This run uses the ASAP7 PDK with modified .lib files. The gates' delay, capacitance and power values were changed, so the results differ from those of the original ASAP7. The other PDK files (.lef, .gds, wire RC) are unchanged.

<file path="config.mk">
export PLATFORM = asap7
export DESIGN_NAME = micro_tiles_container
export DESIGN_NICKNAME = d
export VERILOG_FILES = /design/src/rtl/micro_tiles_pkg.sv /design/src/rtl/micro_tile_bank.sv /design/src/rtl/micro_tiles_container.sv
export SDC_FILE = /design/constraint.sdc
export NUM_CORES = 1
export LEC_CHECK = 0
export ABC_AREA = 1
export BC_NLDM_LIB_FILES = /design/modified/asap7sc7p5t_AO_RVT_FF_nldm_211120.lib /design/modified/asap7sc7p5t_INVBUF_RVT_FF_nldm_220122.lib /design/modified/asap7sc7p5t_OA_RVT_FF_nldm_211120.lib /design/modified/asap7sc7p5t_SIMPLE_RVT_FF_nldm_211120.lib /design/modified/asap7sc7p5t_SEQ_RVT_FF_nldm_220123.lib
export BUFFER_PORTS_ARGS = -buffer_cell BUFx2_ASAP7_75t_R
export CAP_MARGIN = 20
export CORE_MARGIN = 2
export CORE_UTILIZATION = 52
export CORNER = BC
export DETAILED_ROUTE_END_ITERATION = 8
export HOLD_SLACK_MARGIN = 2.0
export PLACE_DENSITY = 0.78
export SYNTH_ARGS = -nofsm -noshare
export SYNTH_HDL_FRONTEND = slang
export SYNTH_HIERARCHICAL = 1
export SYNTH_MINIMUM_KEEP_SIZE = 0
export SYNTH_SLANG_ARGS = --single-unit
</file>
<file path="constraint.sdc">
# times in ps, capacitances in fF
create_clock -name clk -period 160 [get_ports clk]
set_input_delay 32 -clock clk [delete_from_list [all_inputs] [get_ports clk]]
set_output_delay 32 -clock clk [all_outputs]
set_load 3 [all_outputs]
</file>
<file path="src/rtl/micro_tiles_pkg.sv">
// Shared constants and helpers for the micro tile container: tile select
// codes, LFSR seed/taps and the small arithmetic helpers used by the bank.
package micro_tiles_pkg;

    localparam int TILE_W = 8;

    localparam logic [1:0] TILE_CNT   = 2'd0;
    localparam logic [1:0] TILE_SHIFT = 2'd1;
    localparam logic [1:0] TILE_MUL   = 2'd2;
    localparam logic [1:0] TILE_LFSR  = 2'd3;

    localparam logic [TILE_W-1:0] LFSR_SEED = 8'h01;

    // Taps for x^8+x^6+x^5+x^4+1 in a left-shifting Fibonacci register:
    // feedback is the XOR of bits 7, 5, 4 and 3.
    localparam logic [TILE_W-1:0] LFSR_TAPS = 8'b1011_1000;

    function automatic logic [TILE_W-1:0] lfsr_next(input logic [TILE_W-1:0] state);
        return {state[TILE_W-2:0], ^(state & LFSR_TAPS)};
    endfunction

    // 3x3 unsigned product, widened before multiplying so no bits are lost.
    function automatic logic [5:0] mul3x3(input logic [2:0] a, input logic [2:0] b);
        logic [5:0] wide_a;
        logic [5:0] wide_b;
        wide_a = {3'b000, a};
        wide_b = {3'b000, b};
        return wide_a * wide_b;
    endfunction

endpackage

</file>
<file path="src/rtl/micro_tile_bank.sv">
// Holds the four concurrently running micro tiles. Every tile updates each
// cycle from the shared data bus; which one is visible is decided by the top.
module micro_tile_bank
    import micro_tiles_pkg::*;
(
    input  logic              clk,
    input  logic              rst_n,
    input  logic              ena,
    input  logic [5:0]        data,
    output logic [TILE_W-1:0] cnt_q,
    output logic [TILE_W-1:0] shift_q,
    output logic [TILE_W-1:0] mul_q,
    output logic [TILE_W-1:0] lfsr_q
);

    logic step;
    logic dir_down;
    logic shift_bit;

    assign step      = ena & data[0];
    assign dir_down  = data[1];
    assign shift_bit = data[1];

    // Tile 0: up/down counter, wraps naturally modulo 256.
    always_ff @(posedge clk) begin
        if (!rst_n) begin
            cnt_q <= '0;
        end else if (step) begin
            if (dir_down) begin
                cnt_q <= cnt_q - 8'd1;
            end else begin
                cnt_q <= cnt_q + 8'd1;
            end
        end
    end

    // Tile 1: serial-in shift register, new bit enters at the LSB.
    always_ff @(posedge clk) begin
        if (!rst_n) begin
            shift_q <= '0;
        end else if (step) begin
            shift_q <= {shift_q[TILE_W-2:0], shift_bit};
        end
    end

    // Tile 2: registered 3x3 multiplier; runs whenever enabled, step not needed.
    always_ff @(posedge clk) begin
        if (!rst_n) begin
            mul_q <= '0;
        end else if (ena) begin
            mul_q <= {2'b00, mul3x3(data[2:0], data[5:3])};
        end
    end

    // Tile 3: maximal-length LFSR; seed is nonzero so the all-zero lockup
    // state is unreachable.
    always_ff @(posedge clk) begin
        if (!rst_n) begin
            lfsr_q <= LFSR_SEED;
        end else if (step) begin
            lfsr_q <= lfsr_next(lfsr_q);
        end
    end

endmodule

</file>
<file path="src/rtl/micro_tiles_container.sv">
// Tiny Tapeout wrapper hosting four micro tiles. ui_in[7:6] picks which
// tile drives uo_out; bidirectional pins are left as inputs and ignored.
module micro_tiles_container
    import micro_tiles_pkg::*;
(
    input  logic       clk,
    input  logic       rst_n,
    input  logic       ena,
    input  logic [7:0] ui_in,
    input  logic [7:0] uio_in,
    output logic [7:0] uo_out,
    output logic [7:0] uio_out,
    output logic [7:0] uio_oe
);

    logic [TILE_W-1:0] cnt_q;
    logic [TILE_W-1:0] shift_q;
    logic [TILE_W-1:0] mul_q;
    logic [TILE_W-1:0] lfsr_q;
    logic [1:0]        sel;
    logic              unused_uio;

    assign sel        = ui_in[7:6];
    assign unused_uio = ^uio_in;

    assign uio_out = 8'h00;
    assign uio_oe  = 8'h00;

    micro_tile_bank u_bank (
        .clk     (clk),
        .rst_n   (rst_n),
        .ena     (ena),
        .data    (ui_in[5:0]),
        .cnt_q   (cnt_q),
        .shift_q (shift_q),
        .mul_q   (mul_q),
        .lfsr_q  (lfsr_q)
    );

    // Output steering is purely combinational so a select change shows
    // up in the same cycle.
    always_comb begin
        uo_out = cnt_q;
        case (sel)
            TILE_CNT:   uo_out = cnt_q;
            TILE_SHIFT: uo_out = shift_q;
            TILE_MUL:   uo_out = mul_q;
            TILE_LFSR:  uo_out = lfsr_q;
            default:    uo_out = cnt_q;
        endcase
    end

endmodule

</file>
<file path="asap7_excerpts/config.mk">
# Some lines of asap7/config.mk
# The design's config.mk overrides what is set with ?=.
export DONT_USE_CELLS          = *x1p*_ASAP7* *xp*_ASAP7*
export DONT_USE_CELLS          += SDF* ICG*
export IO_PLACER_H             ?= M4
export IO_PLACER_V             ?= M5
export PLACE_DENSITY ?= 0.60
export MIN_ROUTING_LAYER       ?= M2
export MIN_CLK_ROUTING_LAYER   ?= M4
export MAX_ROUTING_LAYER       ?= M7
</file>
<file path="asap7_excerpts/tech.lef">
# Some lines of asap7/lef/asap7_tech_1x_201209.lef
LAYER M1
  TYPE ROUTING ;
  DIRECTION VERTICAL ;
  PITCH 0.036 ;
  WIDTH 0.018 ;
END M1
LAYER M2
  TYPE ROUTING ;
  DIRECTION HORIZONTAL ;
  WIDTH 0.018 ;
  PITCH 0.045 0.036 ;
END M2
LAYER M3
  TYPE ROUTING ;
  DIRECTION VERTICAL ;
  PITCH 0.036 ;
  WIDTH 0.018 ;
END M3
LAYER M4
  TYPE ROUTING ;
  DIRECTION HORIZONTAL ;
  PITCH 0.048 ;
  WIDTH 0.024 ;
END M4
LAYER M5
  TYPE ROUTING ;
  DIRECTION VERTICAL ;
  PITCH 0.048 ;
  WIDTH 0.024 ;
END M5
LAYER M6
  TYPE ROUTING ;
  DIRECTION HORIZONTAL ;
  PITCH 0.064 ;
  WIDTH 0.032 ;
END M6
LAYER M7
  TYPE ROUTING ;
  DIRECTION VERTICAL ;
  PITCH 0.064 ;
  WIDTH 0.032 ;
  TYPE ROUTING ;
  DIRECTION VERTICAL ;
END M7
# Some lines of asap7/lef/asap7sc7p5t_28_R_1x_220121a.lef
SITE asap7sc7p5t
  CLASS CORE ;
  SIZE 0.054 BY 0.270 ;
END asap7sc7p5t
</file>
<file path="asap7_excerpts/setRC.tcl">
# Some lines of asap7/setRC.tcl
# kohm/um and fF/um, for estimates until the routed wires are extracted.
set_layer_rc -layer M2 -resistance 4.62311E-02 -capacitance 1.84542E-01
set_layer_rc -layer M3 -resistance 3.63251E-02 -capacitance 1.53955E-01
set_layer_rc -layer M4 -resistance 2.03083E-02 -capacitance 1.89434E-01
set_layer_rc -layer M5 -resistance 1.93005E-02 -capacitance 1.71593E-01
set_layer_rc -layer M6 -resistance 1.18619E-02 -capacitance 1.76146E-01
set_layer_rc -layer M7 -resistance 1.25311E-02 -capacitance 1.47030E-01
set_wire_rc -signal -resistance 3.23151E-02 -capacitance 1.73323E-01
set_wire_rc -clock -resistance 5.13971E-02 -capacitance 1.44549E-01
</file>
<file path="asap7_excerpts/modified/cells.lib">
/* modified .lib (not the original values) */
/* Excerpt of the modified library that the flow read. It holds, for a selection of cell families,
   the type with the most total area after synthesis. Some cells of the worst setup path after
   synthesis are included. Some of that path's arcs have their delay table, with only the index
   points near the path's slews and loads. Of an arc's conditions, only those that set its delay on
   the path are kept. Further tables are examples, with their first few index points only. All files
   have the units and conditions of the first. Everything else is left out. */
/* /design/modified/asap7sc7p5t_AO_RVT_FF_nldm_211120.lib (modified) */
library (asap7sc7p5t_AO_RVT_FF_nldm_211120) {
  delay_model : table_lookup;
  capacitive_load_unit (1,ff);
  leakage_power_unit : "1pW";
  time_unit : "1ps";
  voltage_unit : "1V";
  nom_voltage : 0.77;
  lu_table_template (delay_template_7x7_x1) {
    variable_1 : input_net_transition;
    variable_2 : total_output_net_capacitance;
  }
  cell (AOI21x1_ASAP7_75t_R) {
    area : 0.11664;
    leakage_power () {
      value : 74.3292;
    }
    pin (Y) {
      direction : output;
      function : "(!A1 * !B) + (!A2 * !B)";
      max_capacitance : 23.04;
      timing () {
        related_pin : "A1";
        timing_sense : negative_unate;
        timing_type : combinational;
        cell_rise (delay_template_7x7_x1) {
          index_1 ("5, 10");
          index_2 ("0.36, 0.72, 1.44");
          values ( \
            "5.01324, 5.88367, 7.54215", \
            "5.80301, 6.77067, 8.45788" \
          );
        }
      }
    }
    pin (A1) {
      direction : input;
      capacitance : 1.05382;
      rise_capacitance : 1.03979;
      fall_capacitance : 1.05382;
    }
    pin (A2) {
      direction : input;
      capacitance : 0.926304;
      rise_capacitance : 0.925514;
      fall_capacitance : 0.926304;
    }
    pin (B) {
      direction : input;
      capacitance : 1.05538;
      rise_capacitance : 1.05538;
      fall_capacitance : 1.05326;
    }
  }
}
/* /design/modified/asap7sc7p5t_INVBUF_RVT_FF_nldm_220122.lib (modified) */
library (asap7sc7p5t_INVBUF_RVT_FF_nldm_211120) {
  lu_table_template (delay_template_7x7_x1) {
    variable_1 : input_net_transition;
    variable_2 : total_output_net_capacitance;
  }
  power_lut_template (power_template_7x7_x1) {
    variable_1 : input_transition_time;
    variable_2 : total_output_net_capacitance;
  }
  cell (BUFx2_ASAP7_75t_R) {
    area : 0.0729;
    leakage_power () {
      value : 39.1404;
    }
    pin (Y) {
      direction : output;
      function : "A";
      max_capacitance : 92.16;
      timing () {
        related_pin : "A";
        timing_sense : positive_unate;
        timing_type : combinational;
        cell_rise (delay_template_7x7_x1) {
          index_1 ("5, 10");
          index_2 ("1.44, 2.88");
          values ( \
            "10.5231, 12.4196", \
            "11.7875, 13.6792" \
          );
        }
      }
    }
    pin (A) {
      direction : input;
      capacitance : 0.513567;
      rise_capacitance : 0.513567;
      fall_capacitance : 0.513268;
    }
  }
  cell (INVx1_ASAP7_75t_R) {
    area : 0.04374;
    leakage_power () {
      value : 28.7023;
    }
    pin (Y) {
      direction : output;
      function : "!A";
      max_capacitance : 46.08;
      timing () {
        related_pin : "A";
        timing_sense : negative_unate;
        timing_type : combinational;
        cell_fall (delay_template_7x7_x1) {
          index_1 ("10, 20");
          index_2 ("0.72, 1.44, 2.88");
          values ( \
            "4.84655, 6.5081, 9.32315", \
            "6.10195, 8.33136, 11.7743" \
          );
        }
      }
      internal_power () {
        related_pin : "A";
        rise_power (power_template_7x7_x1) {
          index_1 ("5, 10, 20");
          index_2 ("0.72, 1.44, 2.88");
          values ( \
            "0.118647, 0.122195, 0.125107", \
            "0.114236, 0.116372, 0.118533", \
            "0.115777, 0.116611, 0.117308" \
          );
        }
      }
    }
    pin (A) {
      direction : input;
      capacitance : 0.629019;
      rise_capacitance : 0.628984;
      fall_capacitance : 0.629019;
    }
  }
}
/* /design/modified/asap7sc7p5t_OA_RVT_FF_nldm_211120.lib (modified) */
library (asap7sc7p5t_OA_RVT_FF_nldm_211120) {
  lu_table_template (delay_template_7x7_x1) {
    variable_1 : input_net_transition;
    variable_2 : total_output_net_capacitance;
  }
  power_lut_template (power_template_7x7_x1) {
    variable_1 : input_transition_time;
    variable_2 : total_output_net_capacitance;
  }
  cell (OA21x2_ASAP7_75t_R) {
    area : 0.10206;
    leakage_power () {
      value : 82.8751;
    }
    pin (Y) {
      direction : output;
      function : "(A1 * B) + (A2 * B)";
      max_capacitance : 92.16;
      timing () {
        related_pin : "A1";
        timing_sense : positive_unate;
        timing_type : combinational;
        cell_rise (delay_template_7x7_x1) {
          index_1 ("5, 10, 20");
          index_2 ("1.44, 2.88");
          values ( \
            "14.3599, 16.6833", \
            "15.7017, 18.0256", \
            "18.2743, 20.5743" \
          );
        }
      }
      internal_power () {
        related_pin : "B";
        when : "(!A1 * A2)";
        rise_power (power_template_7x7_x1) {
          index_1 ("5, 10, 20");
          index_2 ("1.44, 2.88");
          values ( \
            "0.196779, 0.205885", \
            "0.191432, 0.199934", \
            "0.187122, 0.193206" \
          );
        }
      }
    }
    pin (A1) {
      direction : input;
      capacitance : 0.624541;
      rise_capacitance : 0.616221;
      fall_capacitance : 0.624541;
    }
    pin (A2) {
      direction : input;
      capacitance : 0.654975;
      rise_capacitance : 0.654975;
      fall_capacitance : 0.654905;
    }
    pin (B) {
      direction : input;
      capacitance : 0.642684;
      rise_capacitance : 0.642684;
      fall_capacitance : 0.635545;
    }
  }
}
/* /design/modified/asap7sc7p5t_SIMPLE_RVT_FF_nldm_211120.lib (modified) */
library (asap7sc7p5t_SIMPLE_RVT_FF_nldm_250407) {
  lu_table_template (delay_template_7x7) {
    variable_1 : input_net_transition;
    variable_2 : total_output_net_capacitance;
  }
  cell (AND2x2_ASAP7_75t_R) {
    area : 0.08748;
    cell_leakage_power : 84.9922;
    leakage_power () {
      value : 84.9922;
    }
    pin (Y) {
      direction : output;
      function : "(A * B)";
      max_capacitance : 92.16;
      timing () {
        related_pin : "A";
        timing_sense : positive_unate;
        timing_type : combinational;
        cell_rise (delay_template_7x7) {
          index_1 ("5, 10, 20");
          index_2 ("1.44, 2.88, 5.76");
          values ( \
            "14.5132, 16.9983, 21.2851", \
            "15.4819, 17.9646, 22.2458", \
            "17.2108, 19.7066, 24.0005" \
          );
        }
      }
    }
    pin (A) {
      direction : input;
      capacitance : 0.520285;
      rise_capacitance : 0.520285;
      fall_capacitance : 0.509897;
    }
    pin (B) {
      direction : input;
      capacitance : 0.53085;
      rise_capacitance : 0.530048;
      fall_capacitance : 0.53085;
    }
  }
  cell (FAx1_ASAP7_75t_R) {
    area : 0.20412;
    cell_leakage_power : 82.8951;
    leakage_power () {
      value : 82.8951;
    }
    pin (CON) {
      direction : output;
      function : "(!A * !B) + (!A * !CI) + (!B * !CI)";
      max_capacitance : 46.08;
      timing () {
        related_pin : "A";
        timing_sense : negative_unate;
        timing_type : combinational;
        when : "(B * !CI)";
        cell_rise (delay_template_7x7) {
          index_1 ("5, 10");
          index_2 ("0.72, 1.44, 2.88");
          values ( \
            "14.1866, 18.0043, 25.5557", \
            "15.5544, 19.3849, 26.9588" \
          );
        }
      }
    }
    pin (SN) {
      direction : output;
      function : "(A * B * !CI) + (A * !B * CI) + (!A * B * CI) + (!A * !B * !CI)";
      max_capacitance : 46.08;
    }
    pin (A) {
      direction : input;
      capacitance : 1.55289;
      rise_capacitance : 1.55289;
      fall_capacitance : 1.55146;
    }
    pin (B) {
      direction : input;
      capacitance : 1.7039;
      rise_capacitance : 1.70142;
      fall_capacitance : 1.7039;
    }
    pin (CI) {
      direction : input;
      capacitance : 1.25498;
      rise_capacitance : 1.25327;
      fall_capacitance : 1.25498;
    }
  }
  cell (NAND2x1_ASAP7_75t_R) {
    area : 0.08748;
    cell_leakage_power : 51.8462;
    leakage_power () {
      value : 51.8462;
    }
    pin (Y) {
      direction : output;
      function : "(!A) + (!B)";
      max_capacitance : 46.08;
      timing () {
        related_pin : "B";
        timing_sense : negative_unate;
        timing_type : combinational;
        cell_fall (delay_template_7x7) {
          index_1 ("5, 10, 20, 40");
          index_2 ("0.72, 1.44");
          values ( \
            "5.18121, 6.74183", \
            "6.33889, 8.20779", \
            "7.677, 10.1578", \
            "9.19413, 12.5235" \
          );
        }
      }
    }
    pin (A) {
      direction : input;
      capacitance : 1.07898;
      rise_capacitance : 1.07898;
      fall_capacitance : 1.04531;
    }
    pin (B) {
      direction : input;
      capacitance : 1.08055;
      rise_capacitance : 1.07894;
      fall_capacitance : 1.08055;
    }
  }
  cell (NOR2x1_ASAP7_75t_R) {
    area : 0.08748;
    cell_leakage_power : 30.7348;
    leakage_power () {
      value : 30.7348;
    }
    pin (Y) {
      direction : output;
      function : "(!A * !B)";
      max_capacitance : 46.08;
      timing () {
        related_pin : "A";
        timing_sense : negative_unate;
        timing_type : combinational;
        cell_rise (delay_template_7x7) {
          index_1 ("5, 10, 20");
          index_2 ("0.72, 1.44");
          values ( \
            "7.00172, 8.95111", \
            "8.25938, 10.271", \
            "9.87965, 12.278" \
          );
        }
      }
    }
    pin (A) {
      direction : input;
      capacitance : 0.958707;
      rise_capacitance : 0.92642;
      fall_capacitance : 0.958707;
    }
    pin (B) {
      direction : input;
      capacitance : 0.971687;
      rise_capacitance : 0.971687;
      fall_capacitance : 0.969962;
    }
  }
  cell (OR3x1_ASAP7_75t_R) {
    area : 0.08748;
    cell_leakage_power : 34.2191;
    leakage_power () {
      value : 34.2191;
    }
    pin (Y) {
      direction : output;
      function : "(A) + (B) + (C)";
      max_capacitance : 46.08;
      timing () {
        related_pin : "A";
        timing_sense : positive_unate;
        timing_type : combinational;
        cell_rise (delay_template_7x7) {
          index_1 ("5, 10");
          index_2 ("0.72, 1.44, 2.88");
          values ( \
            "6.19103, 7.48098, 9.8988", \
            "7.06316, 8.35475, 10.7772" \
          );
        }
      }
    }
    pin (A) {
      direction : input;
      capacitance : 0.634084;
      rise_capacitance : 0.634084;
      fall_capacitance : 0.632893;
    }
    pin (B) {
      direction : input;
      capacitance : 0.594791;
      rise_capacitance : 0.583416;
      fall_capacitance : 0.594791;
    }
    pin (C) {
      direction : input;
      capacitance : 0.62688;
      rise_capacitance : 0.614168;
      fall_capacitance : 0.62688;
    }
  }
  cell (TIELOx1_ASAP7_75t_R) {
    area : 0.04374;
    cell_leakage_power : 1.3226;
    leakage_power () {
      value : 1.3226;
    }
    pin (L) {
      direction : output;
      function : "0";
    }
  }
  cell (XOR2x2_ASAP7_75t_R) {
    area : 0.16038;
    cell_leakage_power : 115.136;
    leakage_power () {
      value : 115.136;
    }
    pin (Y) {
      direction : output;
      function : "(A * !B) + (!A * B)";
      max_capacitance : 92.16;
      timing () {
        related_pin : "B";
        timing_sense : non_unate;
        timing_type : combinational;
        cell_rise (delay_template_7x7) {
          index_1 ("10, 20, 40, 80");
          index_2 ("1.44, 2.88");
          values ( \
            "25.646, 28.298", \
            "28.6358, 31.2855", \
            "33.1089, 35.7467", \
            "39.6295, 42.2708" \
          );
        }
      }
    }
    pin (A) {
      direction : input;
      capacitance : 0.975909;
      rise_capacitance : 0.900345;
      fall_capacitance : 0.975909;
    }
    pin (B) {
      direction : input;
      capacitance : 1.06011;
      rise_capacitance : 1.06011;
      fall_capacitance : 1.0537;
    }
  }
}
/* /design/modified/asap7sc7p5t_SEQ_RVT_FF_nldm_220123.lib (modified) */
library (asap7sc7p5t_SEQ_RVT_FF_nldm_220123) {
  lu_table_template (delay_template_7x7) {
    variable_1 : input_net_transition;
    variable_2 : total_output_net_capacitance;
  }
  power_lut_template (passive_power_template_7x1) {
    variable_1 : input_transition_time;
  }
  cell (DFFHQNx1_ASAP7_75t_R) {
    area : 0.2916;
    leakage_power () {
      value : 79.8699;
    }
    pin (QN) {
      direction : output;
      function : "IQN";
      max_capacitance : 46.08;
      timing () {
        related_pin : "CLK";
        timing_sense : non_unate;
        timing_type : rising_edge;
        cell_rise (delay_template_7x7) {
          index_1 ("5, 10");
          index_2 ("0.72, 1.44, 2.88");
          values ( \
            "21.9407, 24.106, 27.6464", \
            "22.9631, 25.1025, 28.6469" \
          );
        }
      }
    }
    pin (CLK) {
      direction : input;
      capacitance : 0.433268;
      rise_capacitance : 0.429483;
      fall_capacitance : 0.433268;
      internal_power () {
        when : "(!D * !QN)";
        fall_power (passive_power_template_7x1) {
          index_1 ("5, 10, 20");
          values ( \
            "0.503657, 0.499592, 0.495973" \
          );
        }
      }
    }
    pin (D) {
      direction : input;
      capacitance : 0.51572;
      rise_capacitance : 0.51572;
      fall_capacitance : 0.513982;
    }
    ff (IQN,IQNN) {
      clocked_on : "CLK";
      next_state : "!D";
    }
  }
}
</file>
# results with the modified .lib
======== Yosys cells after proc, flatten, opt, wreduce, memory -nomap -nowiden ========
Cells that the tools add are included.
word-level totals
  register bits ........................... 30
  output and inout port bits .............. 24
  word-level logic and storage cells ...... 15
cells by class
  add/sub/neg operators ................... 2
  multipliers ............................. 1
  equality and inequality tests ........... 3
  multiplexer cells ....................... 2
  bitwise operators ....................... 1
  reductions and logical operators ........ 2
operators by type and width
  kind                   count
  $pmux W8 S4            1
  $add A8 B1 Y8 const B  1
  $mux W8                1
  $reduce_xor A8 Y1      1
  $sub A8 B1 Y8 const B  1
  $mul A3 B3 Y6          1
  $eq A2 B2 Y1 const B   2
  $eq A2 B1 Y1 const B   1
  $logic_not A2 Y1       1
  $and A1 B1 Y1          1

======== Depth between registers and ports, before layout ========
  depth in word-level cells ............... 2
  depth in mapped cells ................... 9
  mapped depth without buffers ............ 8

======== Hierarchy ========
Netlist, hierarchy kept.
by module, submodules not included
  module                 instances  cells an instance  area an instance (um2)
  micro_tile_bank        1          212                25.471
  micro_tiles_container  1          113                8.646

======== Worst setup path after synthesis ========
Ideal clock, no wire load.
  path type ............................... input-to-reg
  from .................................... input port ui_in[0]
  to ...................................... register u_bank.mul_q[4]
  library setup time ...................... 9.7 ps
  arrival time ............................ 155.2 ps
  required time ........................... 150.3 ps
  slack ................................... -4.9 ps
  stages .................................. 8
  path buffers ............................ 0
  cell sequence ........................... NAND2x1 -> XOR2x2 -> NAND2x1 -> AOI21x1 -> INVx1 -> FAx1 -> XOR2x2 -> OA21x2
on the way
  cells in the longest elaborated chain, start to end .. 1
ends and longest elaborated chain
  item                  RTL line                    source
  start, declared       micro_tiles_container.sv:9  input logic [7:0] ui_in,
  $mul A3 B3 Y6         micro_tiles_pkg.sv:28       return wide_a * wide_b;
  end signal, assigned  micro_tile_bank.sv:51       mul_q <= {2'b00, mul3x3(data[2:0], data[5:3])};
  end, declared         micro_tile_bank.sv:12       output logic [TILE_W-1:0] mul_q,
No other way between the ends.
A chain may end at the register's enable or synchronous reset.

======== Worst setup path in the final report ========
  from .................................... register u_bank.cnt_q[2]
  to ...................................... output port uo_out[2]
on the way
  cells in the longest elaborated chain, start to end .. 1
ends and longest elaborated chain
  item                    RTL line                     source
  start, declared         micro_tile_bank.sv:10        output logic [TILE_W-1:0] cnt_q,
  start signal, assigned  micro_tile_bank.sv:30        cnt_q <= cnt_q - 8'd1;
  start signal, assigned  micro_tile_bank.sv:32        cnt_q <= cnt_q + 8'd1;
  $pmux W8 S4             micro_tiles_container.sv:44  case (sel)
  end, declared           micro_tiles_container.sv:11  output logic [7:0] uo_out,
No other way between the ends.

======== Cells and area after synthesis, for the excerpt's cell types ========
cells by type
  library cell      count  area of all instances (um2)
  DFFHQNx1          30     8.748
  OA21x2            44     4.491
  INVx1             74     3.237
  OR3x1             34     2.974
  NAND2x1           31     2.712
  AOI21x1           18     2.100
  BUFx2             21     1.531
  XOR2x2            8      1.283
  FAx1              2      0.408
  AND2x2            3      0.262
  NOR2x1            3      0.262
  TIELOx1           2      0.087
  other types (19)  55     6.022
  total             325    34.117

======== Slew, load and delay along the worst setup path after synthesis ========
Ideal clock, no wire load.
start of the path
  path type ............................... input-to-reg
  input arrival ........................... 32.0 ps
arc by arc
  library cell  timing arc  edges         input slew (ps)  fanout  load capacitance (fF)  cell delay (ps)
  NAND2x1       A -> Y      fall -> rise  0.0              3       2.68                   11.7
  XOR2x2        B -> Y      rise -> rise  21.0             2       2.16                   30.2
  NAND2x1       B -> Y      rise -> fall  11.3             1       1.05                   7.4
  AOI21x1       A1 -> Y     fall -> rise  9.2              2       1.17                   7.7
  INVx1         A -> Y      rise -> fall  10.6             1       1.55                   6.8
  FAx1          A -> CON    fall -> rise  8.4              1       1.06                   16.9
  XOR2x2        B -> Y      rise -> rise  28.5             1       0.62                   29.0
  OA21x2        A1 -> Y     rise -> rise  7.0              1       0.52                   13.4
at the end point
  arrival time ............................ 155.2 ps
  required time ........................... 150.3 ps
  slack ................................... -4.9 ps

# results with the modified .lib
==> summary.txt <==
Floorplan
  • Die area: 146 um^2
  • Effective utilization at floorplan: 0.542
  • Core outline area: around 63 um^2
  • Number of cell rows: 29
  • Top-Level Pins: 43
  • Vert. Die Dim: 12.1 um
  • Die extent in x: 12.1 um

Yosys
  • Cell count after synthesis: between 300 and 400
  • Biggest area contributors in the synthesized netlist: DFFHQNx1_ASAP7_75t_R, OA21x2_ASAP7_75t_R, INVx1_ASAP7_75t_R
  • Mean cell area of the mapped netlist: 0.105 um^2
  • Area fraction of the dominant cell type after synthesis: 0.256
  • Count of warnings emitted by yosys: 33
  • Number of synthesized register bits: 30
  • Sequential share of the synthesized area: 0.256
  • Most frequent cell after synthesis: INVx1_ASAP7_75t_R
  • Commonest cells post-synth: INVx1_ASAP7_75t_R, OA21x2_ASAP7_75t_R, OR3x1_ASAP7_75t_R
  • Post-synth top flop: DFFHQNx1_ASAP7_75t_R
  • Number of library cell types mapped by synthesis: 31
  • Async set or reset register ratio after synthesis: 0
  • Post-Syn Area: 34.1 um^2
  • Post-synth top area cell: DFFHQNx1_ASAP7_75t_R

Layout
  • Fin nets: 378
  • Fraction of final layout cells with drive strength greater than 1: 0.374
  • Area growth from synthesis to layout: 10.4%
  • Filler instances: 378
  • Cell area after layout: around 38 um^2
  • Final cell count without fillers: roughly 420
  • Antenna diode count: 0

Critical path
  • Slowest cell delay on critical path: 29 ps
  • Endpoint of the lowest-slack register-to-register path: u_bank/cnt_q[6]
  • Critical path fanouts, max: 5
  • Crit. End Element: primary output
  • Worst Reg2Reg Path Length in Cells: 7
  • Reg2Reg Launch Point: u_bank/cnt_q[0]
  • Slack of the worst reg-to-reg path: 40 ps
  • Highest-delay cell along the critical path: DFFHQNx1_ASAP7_75t_R
  • Critical Path RT: 128 ps
  • Kind of critical path: flip-flop to primary output
  • Arrival time of data at the critical path endpoint: 118 ps
  • Crit-path cells: INVx2, INVx1, OR3x1, NAND2x1, OR2x2, BUFx2
  • Worst setup SP type: flip-flop
  • Worst setup path start: u_bank/cnt_q[2]

Job
  • Max-cap viol count: 0

Timing
  • Max Clock Freq: 6650 MHz
  • Post-route clock period utilization: 0.939
  • Slew @ Worst Pin: 43.2 ps
  • Hold Violations, Final: 0
  • Worst-case setup margin in the final layout: 9.72 ps
  • Clock skew after layout: 1.85 ps
  • Worst-case headroom to the max-slew limit: 0.865
  • Final worst path period need: 150 ps
  • RSZ-0062 raised after global routing: no
  • Final setup violation count: 0
  • Final Slew Violations: 0

Place
  • I/O Buffers: 18
  • Cell total after placement: 408
  • Post-DP Area: ~37 um^2
  • Placement Setup Slack: -15.6 ps
  • HPWL after DPL: around 450 um
  • Final Wtd Congestion: 0.558

Clock tree
  • Post-CTS resize count: 0
  • TritonCTS clock tree: done
  • Clock latency at the later pin of the worst-skew pair: 28 ps
  • Post-CTS Setup Bufs: 0
  • Clock sink count: 30
  • CTS clk-pin slew, worst paths: 16 ps
  • Master cell of the clock root buffer: BUFx2_ASAP7_75t_R
  • H-tree levels: 2
  • Hold buffer count at cts: 0
  • Number of buffers inserted during clock tree synthesis: 5
  • Number of buffers between clock root and the deepest sink: 2

Route
  • DRT iter0 DRCs: 23
  • Detail-routed net length per standard cell: approximately 1.4 um
  • Drc violations: 0
  • Via count of the routed design: 2309
  • Detailed-routing iteration count for the pre-antenna-repair pass: 2
  • Avg Vias per Cell: approximately 5.6
  • Residual antenna-violating net count after detailed routing: 0
  • Final WL: between 500 and 600 um

Min path
  • Hold path start: ena
  • Cell depth of the worst hold path: 2
  • Worst Hold Path EP: u_bank/mul_q[5]
  • Worst min-delay path category: input pin to flip-flop

Global route
  • Global-route track usage on M3: 0.0929
  • Global-route wire length before repair: 930 um
  • Leftover overflow at the end of global routing: 0
  • M2 demand-to-capacity share in global routing: 0.100
  • Layer with the highest usage after global routing: M2
  • M4 track demand over resource in global routing: 0.0161
  • Number of global-route vias before repair: 2131
  • Pin count of the biggest net entering global routing: 23
  • Total routing resource utilization after global routing: 0.0469

Power
  • Clock group share of total power: 0.243
  • Maximum ir drop on the vdd rail: 3.53 mV
  • Cell-internal power: 0.000377 W
  • Final Total Pwr: 0.000606 W
  • Share of power burned in combinational logic: 0.389
  • Pwr Density: 16100 nW/um^2
  • Net Sw Frac: 0.377
  • Share of total power in sequential cells: 0.369
  • Switching power: 0.000228 W
  • Static Leakage: 15.3 nW

Outcome
  • Status: finished clean
==> metrics by stage <==
| stage | setup TNS [ps] | hold WS (ps) | utilization |
|---|---|---|---|
| final | 0 | 15.9 | 0.598 |
| after detailed placement | -32.4 | 25.3 | 0.587 |
| after CTS | 0 | 15.0 | 0.598 |
| after floorplan | 0 | 24.1 | - |
| after global placement | -26.9 | 24.8 | 0.587 |
| after global routing | 0 | 13.6 | 0.598 |
==> layout make-up <==
cell class	count	area, um^2	share of cell area
Clock buffer	7	0.612	0.0163
Clock inverter	1	0.0583	0.00155
Inverter	80	3.72	0.0987
Multi-Input combinational cell	181	18.7	0.496
Sequential cell	30	8.75	0.232
Tap cell	58	1.69	0.0449
Tie cell	18	0.787	0.0209
Timing Repair Buffer	41	3.38	0.0898
==> metal layers <==
layer	vias up	wire length, um
M7	-	0
M6	0	0
M5	0	22
M4	22	46
M3	88	274
M2	1187	222
M1	1012	-
==> cell usage in the layout, fill, tap and decap left out, drive strengths merged <==
master / instances
XNOR2: 6
OR3: 34
FA: 2
AND2: 3
DFFHQN: 30
TIELO: 18
AOI21: 18
BUF: 48
AO22: 1
AO21: 11
INV: 81
OA21: 44
MAJ: 1
NAND2: 32
OR2: 14
XOR2: 9
NOR2: 4
AND3: 1
OAI21: 1
==> how the worst max path moves through the flow <==
stage | endpoint | slack (ps)
after global placement | u_bank/mul_q[4] | -14
after floorplan | u_bank/mul_q[4] | 0.3
after global routing | uo_out[1] | 3
after detailed placement | u_bank/mul_q[4] | -16
after CTS | uo_out[2] | 9
final | uo_out[2] | 10
==> state kept, by name, indices dropped and copies added, names as in the netlist <==
name            count
u_bank/cnt_q        8
u_bank/lfsr_q       8
u_bank/shift_q      8
u_bank/mul_q        6
==> worst max-delay path, delay by kind of cell, from the launching register on <==
kind,cells,cell delay [ps]
buf+inv,3,29
simple gates,3,31
flops,1,29
==> logic make-up after synthesis <==
logic type	share of synthesized area
buf+inv	0.196
fa+ha+maj	0.0158
simple gates	0.230
other cells	0.00256
xor+xnor	0.0709
flops	0.256
compound gates	0.229
==> power by group through the flow <==
| stage | clock network, W | registers (W) | logic [W] |
|---|---|---|---|
| final | 0.000147 | 0.000223 | 0.000236 |
| after global routing | 0.000159 | 0.000224 | 0.000247 |
| after CTS | 0.000150 | 0.000223 | 0.000236 |
| after detailed placement | 0 | 0.000230 | 0.000236 |
| after global placement | 0 | 0.000229 | 0.000234 |
| after floorplan | 0 | 0.000228 | 0.000210 |
No activity file was read; power rests on OpenSTA's default activity.
